File: src/rtl/piso_tx_pkg.sv
// Shared definitions for the piso_tx serial transmitter: FSM encoding and
// the bit-counter width helper.
package piso_tx_pkg;

  typedef logic [0:0] state_t;

  localparam logic [0:0] ST_IDLE  = 1'b0;
  localparam logic [0:0] ST_SHIFT = 1'b1;

  // The counter must reach WIDTH itself, hence WIDTH+1 codes.
  function automatic int cnt_w(input int w);
    return $clog2(w + 1);
  endfunction

endpackage

File: src/rtl/piso_tx_if.sv
// Control/status bundle of piso_tx; the slave modport is the transmitter side.
interface piso_tx_if
  import piso_tx_pkg::*;
#(
  parameter int WIDTH = 8
) ();

  // Handshake: a load is taken only on a cycle with en=1 while idle or on the
  // last bit of a word (done=1); any other load is dropped, nothing is queued.
  logic             en;
  logic             load;
  logic [WIDTH-1:0] data;
  logic             pr;
  logic             ps;
  logic             q;
  logic             busy;
  logic             done;
  state_t           state;

  modport master (
    output en, load, data, pr, ps,
    input  q, busy, done, state
  );

  modport slave (
    input  en, load, data, pr, ps,
    output q, busy, done, state
  );

endinterface

File: src/rtl/piso_tx_shreg_en.sv
// WIDTH-bit shift register with enable, sync clear (ps), sync set (pr) and
// parallel load; exposes the bit that will be sent after the current one.
module shreg_en #(
  parameter int WIDTH     = 8,
  parameter bit MSB_FIRST = 1'b1
) (
  input  logic             clk,
  input  logic             rst,
  input  logic             en,
  input  logic             pr,
  input  logic             ps,
  input  logic             ld,
  input  logic             sh,
  input  logic [WIDTH-1:0] din,
  output logic             nxt
);

  logic [WIDTH-1:0] sreg;

  // Same priority as the single D cells: rst > ps > pr > enabled operation.
  always_ff @(posedge clk) begin
    if (rst) begin
      sreg <= '0;
    end else if (ps) begin
      sreg <= '0;
    end else if (pr) begin
      sreg <= '1;
    end else if (en) begin
      if (ld) begin
        sreg <= din;
      end else if (sh) begin
        sreg <= MSB_FIRST ? {sreg[WIDTH-2:0], 1'b0} : {1'b0, sreg[WIDTH-1:1]};
      end
    end
  end

  assign nxt = MSB_FIRST ? sreg[WIDTH-2] : sreg[1];

endmodule

File: src/rtl/piso_tx.sv
// Parallel-in serial-out transmitter: captures a word on load and shifts it
// out on q one bit per enabled clock, with busy and a last-bit done pulse.
module piso_tx
  import piso_tx_pkg::*;
#(
  parameter int   WIDTH     = 8,
  parameter bit   MSB_FIRST = 1'b1,
  parameter logic IDLE_LVL  = 1'b0
) (
  input  logic      clk,
  input  logic      rst,
  piso_tx_if.slave  bus
);

  localparam int CW = cnt_w(WIDTH);

  state_t        state;
  logic [CW-1:0] cnt;
  logic          q_r;
  logic          last;
  logic          accept;
  logic          shift;
  logic          first_bit;
  logic          next_bit;

  // cnt holds the index (1-based) of the bit currently on q.
  assign last      = (state == ST_SHIFT) && (cnt == CW'(WIDTH));
  assign accept    = bus.en && bus.load && ((state == ST_IDLE) || last);
  assign shift     = bus.en && (state == ST_SHIFT) && !last;
  assign first_bit = MSB_FIRST ? bus.data[WIDTH-1] : bus.data[0];

  shreg_en #(
    .WIDTH     (WIDTH),
    .MSB_FIRST (MSB_FIRST)
  ) u_shreg (
    .clk (clk),
    .rst (rst),
    .en  (bus.en),
    .pr  (bus.pr),
    .ps  (bus.ps),
    .ld  (accept),
    .sh  (shift),
    .din (bus.data),
    .nxt (next_bit)
  );

  // After pr/ps, q keeps the forced level until the next accepted load.
  always_ff @(posedge clk) begin
    if (rst) begin
      state <= ST_IDLE;
      cnt   <= '0;
      q_r   <= IDLE_LVL;
    end else if (bus.ps) begin
      state <= ST_IDLE;
      cnt   <= '0;
      q_r   <= 1'b0;
    end else if (bus.pr) begin
      state <= ST_IDLE;
      cnt   <= '0;
      q_r   <= 1'b1;
    end else if (accept) begin
      state <= ST_SHIFT;
      cnt   <= CW'(1);
      q_r   <= first_bit;
    end else if (shift) begin
      cnt   <= cnt + CW'(1);
      q_r   <= next_bit;
    end else if (last && bus.en) begin
      state <= ST_IDLE;
      cnt   <= '0;
      q_r   <= IDLE_LVL;
    end
  end

  // A frozen (en=0) or aborted last bit does not count as completion.
  assign bus.done  = last && bus.en && !rst && !bus.pr && !bus.ps;
  assign bus.busy  = (state == ST_SHIFT);
  assign bus.q     = q_r;
  assign bus.state = state;

endmodule

File: src/flat_wrapper.sv
// flat-port wrapper written by rule: the top's interface ports become plain ports
module piso_tx_flat import piso_tx_pkg::*;
#(
  parameter int   WIDTH     = 8,
  parameter bit   MSB_FIRST = 1'b1,
  parameter logic IDLE_LVL  = 1'b0
)
  (clk, rst, bus_en, bus_load, bus_data, bus_pr, bus_ps, bus_q, bus_busy, bus_done, bus_state);
  piso_tx_if #(.WIDTH(WIDTH)) bus_i ();
  input  logic clk;
  input  logic rst;
  input wire logic [$bits(bus_i.en)-1:0] bus_en;
  input wire logic [$bits(bus_i.load)-1:0] bus_load;
  input wire logic [$bits(bus_i.data)-1:0] bus_data;
  input wire logic [$bits(bus_i.pr)-1:0] bus_pr;
  input wire logic [$bits(bus_i.ps)-1:0] bus_ps;
  output wire logic [$bits(bus_i.q)-1:0] bus_q;
  output wire logic [$bits(bus_i.busy)-1:0] bus_busy;
  output wire logic [$bits(bus_i.done)-1:0] bus_done;
  output wire logic [$bits(bus_i.state)-1:0] bus_state;
  assign bus_i.en = bus_en;
  assign bus_i.load = bus_load;
  assign bus_i.data = bus_data;
  assign bus_i.pr = bus_pr;
  assign bus_i.ps = bus_ps;
  assign bus_q = bus_i.q;
  assign bus_busy = bus_i.busy;
  assign bus_done = bus_i.done;
  assign bus_state = bus_i.state;
  piso_tx #(.WIDTH(WIDTH), .MSB_FIRST(MSB_FIRST), .IDLE_LVL(IDLE_LVL)) u_core (.clk(clk), .rst(rst), .bus(bus_i));
endmodule
File: config.mk
export PLATFORM = ihp-sg13g2
export DESIGN_NAME = piso_tx_flat
export DESIGN_NICKNAME = d
export VERILOG_FILES = /design/src/rtl/piso_tx_pkg.sv /design/src/rtl/piso_tx_if.sv /design/src/rtl/piso_tx_shreg_en.sv /design/src/rtl/piso_tx.sv /design/src/flat_wrapper.sv
export SDC_FILE = /design/constraint.sdc
export NUM_CORES = 1
export LEC_CHECK = 0
export BUFFER_PORTS_ARGS = -buffer_cell sg13g2_buf_4
export CORE_AREA = 25 25 88 91
export CTS_CLUSTER_DIAMETER = 200
export DETAILED_ROUTE_END_ITERATION = 7
export DIE_AREA = 0 0 113 116
export GPL_TIMING_DRIVEN = 0
export SETUP_SLACK_MARGIN = 0.1
export SLEW_MARGIN = 20
export SYNTH_ARGS = -nofsm -noshare
export SYNTH_HDL_FRONTEND = slang
export SYNTH_HIERARCHICAL = 1
export SYNTH_SLANG_ARGS = --single-unit
File: constraint.sdc
create_clock -name clk -period 1.55 [get_ports clk]
set_input_delay 0.465 -clock clk [delete_from_list [all_inputs] [get_ports clk]]
set_output_delay 0.465 -clock clk [all_outputs]
set_load 0.02 [all_outputs]
==> summary.txt <==
Outcome
  • Result of the run: completed

Critical path
  • Kind of cell adding the most delay to the critical path: simple AND/OR/NAND/NOR gates
  • Worst-path fanout max: 2
  • Critical Path End Type: primary output
  • Crit Path Class: in2out
  • Kind of start point of the critical path: input port
  • Master of the slowest instance on the critical path: sg13g2_or2_1
  • Arrival time reported for the critical path endpoint: 1.05 ns
  • Worst path buffer plus inverter count: 2
  • Largest stage delay on the critical path: 0.12 ns
  • Series of cell instances along the critical path: buf_16 -> or2_1 -> nor2_2 -> nand3_1 -> nor3_2 -> buf_4
  • Required time of the critical path: 1.08 ns

Detailed routing
  • Iteration-0 DRC Markers: 64
  • Number of search-and-repair iterations in the first detailed-routing pass: 4
  • Antenna Nets Post-Route: 0
  • WL Metal2: 1310 um
  • Via density: 5.48
  • DR DRC count: 0
  • Post-Route WL: 2480 um
  • Detail Route Metal3 WL: around 1100 um
  • Metal4 Wirelength: 45 um
  • Total via count in the routed design: 669
  • Average wire length per cell after detail routing: 20.3 um

Logic synthesis
  • Fraction of synthesized cell area taken by the top area cell type: 46.7%
  • Gate count after technology mapping: 86
  • Mapped Avg Cell Area: ~16 um2
  • Fraction of synthesized area in multiplexers: 0%
  • Xor/xnor share of the synthesized area: 2.13%
  • Synth warn: 5
  • Count of distinct cell types in the synthesized netlist: 25
  • Synthesized cell area: 0.00136 mm2
  • Share of the synthesized area in compound gates (AO/OA/AOI/OAI): 20.1%
  • Top cells by area in the synthesized netlist: sg13g2_dfrbpq_1, sg13g2_a221oi_1, sg13g2_o21ai_1
  • Ranking of synthesized cells by instance count: sg13g2_dfrbpq_1, sg13g2_o21ai_1, sg13g2_inv_1, sg13g2_a221oi_1, sg13g2_nand3_1
  • Most common cell in the synthesized netlist: sg13g2_dfrbpq_1
  • Combinational family with the most area after synthesis: simple AND/OR/NAND/NOR gates
  • Share of synthesized area occupied by flip-flops and latches: between 40 and 50%
  • Dominant synthesized flop cell: sg13g2_dfrbpq_1
  • Number of storage elements in the synthesis netlist: 13
  • Simple-Gate Fraction of Synth Area: 24.0%
  • Post-synthesis cell type with the largest combined area: sg13g2_dfrbpq_1

CTS
  • Clk buf depth: 2
  • Number of levels the H-tree was split into: 1
  • Total CTS buffers: 3
  • Hold-fix buffers at CTS: 0
  • Register clock-pin slew on the reported worst setup and hold paths: roughly 0.080 ns
  • Worst-Skew Late Latency: 0.18 ns
  • CTS tree: done
  • CTS root buffer: sg13g2_buf_2
  • Number of sinks handled by clock tree synthesis: 13

Finish
  • Layout Nets: 137
  • Count of antenna diodes in the layout: 0
  • Relative area change from synthesis to final layout: 32.4%
  • Total of fill cells in the finished design: around 260
  • Share of the core filled with cells: between 40 and 50%
  • Fraction of final layout cells with drive strength greater than 1: 29.5%

Job
  • MaxCap Viol Count: 0

Global routing
  • Global-route wire length before repair: 4050 um
  • Overall global routing resource usage: 2.78%
  • Initial antenna violation count: 0
  • Overflow left after global routing: 0
  • Number of global-route vias before repair: between 600 and 700
  • Maximum number of pins on one net before global-route repair: 9

STA
  • Relative slew margins: 88.6%
  • Worst Max-Slew Pin Slew: 0.285 ns
  • Clock Skew: 0.0121 ns
  • Maximum clock frequency: 660 MHz
  • Pins over their fanout limit: 0
  • RSZ-0062 raised after global routing: true
  • Part of the cycle the worst path needs: 97.7%
  • Count of final max-slew check failures: 0
  • Final hold violation count: 0
  • Setup violators final: 0
  • Min Clock Period, post-route: 1.51 ns

Floorplanning
  • Starting density of the core: between 30 and 40%
  • Core region area: 0.00401 mm2
  • Die X: 113 um
  • Die footprint: 0.0131 mm2
  • Tap cells: 0
  • Site row count: 17
  • Io pins: 18
  • Die Y: 116 um

Pwr
  • Leakage power of the design: 145 nW
  • Total power per unit cell area: 355 mW/mm2
  • Overall power after layout: 641 uW
  • VDD IR max: 3.42 mV

Min path
  • Hold crit path type: reg2reg

Place
  • Port bufs: 17
  • Post-detail-place hpwl: 2010 um
  • Placer Congestion: roughly 0.49
==> sequential cells by signal, summed over array words and instances, names as in the netlist <==
signal / count
u_core/bus.busy: 1
u_core/cnt: 4
u_core/u_shreg/sreg: 7
u_core/bus.q: 1
==> final timing paths <==
path,start,endpoint,slack [ns],cells after the start
setup / recovery,bus_ps,bus_done,0.04,6
hold / removal,u_core/u_shreg/sreg[5],u_core/u_shreg/sreg[6],0.31,2
setup reg to reg,u_core/bus.busy,u_core/u_shreg/sreg[3],0.27,6
hold reg to reg,u_core/u_shreg/sreg[5],u_core/u_shreg/sreg[6],0.31,2
==> final cells by class <==
type / instances / area (um2) / share of cell area, %
Multi-Input combinational cell: 58 / 640 / 35.5
Sequential cell: 13 / 637 / 35.3
Timing Repair Buffer: 21 / 318 / 17.6
Tie cell: 13 / 94.3 / 5.23
Inverter: 10 / 56.2 / 3.12
Clock buffer: 3 / 27.2 / 1.51
Buffer: 3 / 25.4 / 1.41
Clock inverter: 1 / 5.44 / 0.302
==> report_power, final <==
part	total, mW	switching (mW)	internal, mW
clock network	0.110	0.0688	0.0409
registers	0.465	0.00318	0.462
logic	0.0658	0.0303	0.0355
total	0.641	0.102	0.538
==> metrics by stage <==
stage,worst slack [ns],hold slack (ns),instances,area [um2],setup TNS (ns)
2_1_floorplan,0.101,0.277,97,1440,0
3_3_place_gp,-0.0195,0.292,114,1690,-0.0195
3_5_place_dp,-0.0524,0.299,116,1700,-0.228
4_1_cts,0.0416,0.314,121,1750,0
5_1_grt,-0.00241,0.333,122,1800,-0.00241
6_report,0.0350,0.309,122,1800,0
==> placed cells by master, fill, tap and decap left out, drive strengths merged <==
master / netlist / layout
or2: 2 / 2
tiehi: 2 / 13
a22oi: 1 / 1
xor2: 2 / 2
dfrbpq: 13 / 13
nor2b: 5 / 5
nand4: 2 / 2
a21oi: 5 / 5
nor3: 1 / 1
nand3b: 2 / 2
nand3: 6 / 6
nand2: 3 / 3
nor2: 8 / 8
and2: 1 / 1
inv: 10 / 11
nor4: 2 / 2
buf: 3 / 27
a221oi: 8 / 8
o21ai: 10 / 10
==> per-layer routing <==
layer   vias to the layer above  GRT usage [%]  share of wire, %
Metal1                      374              -                 -
Metal2                      286           6.68                53
Metal3                        9           4.62                45
Metal4                        0              0               1.8
Metal5                        -              0                 0
==> worst min-delay path: stages (launching register included) <==
cell             delay [ns]
sg13g2_dfrbpq_1        0.19
sg13g2_inv_1           0.05
sg13g2_a221oi_1        0.07
==> cells by family after synthesis <==
| family | count (synthesis) |
|---|---|
| buffers and inverters | 13 |
| other | 2 |
| xor gates and xnor gates | 2 |
| AOI/OAI and AO/OA | 24 |
| and+or+nand+nor | 32 |
| DFF | 13 |
==> repair_timing <==
| action | in CTS | in global routing |
|---|---|---|
| setup buffers | 1 | 1 |
| setup endpoints to repair | 1 | 7 |
| pin swaps | 1 | 3 |
| cloned | 0 | 0 |
| resized for setup | 1 | 5 |
No activity file was read; power rests on OpenSTA's default activity.
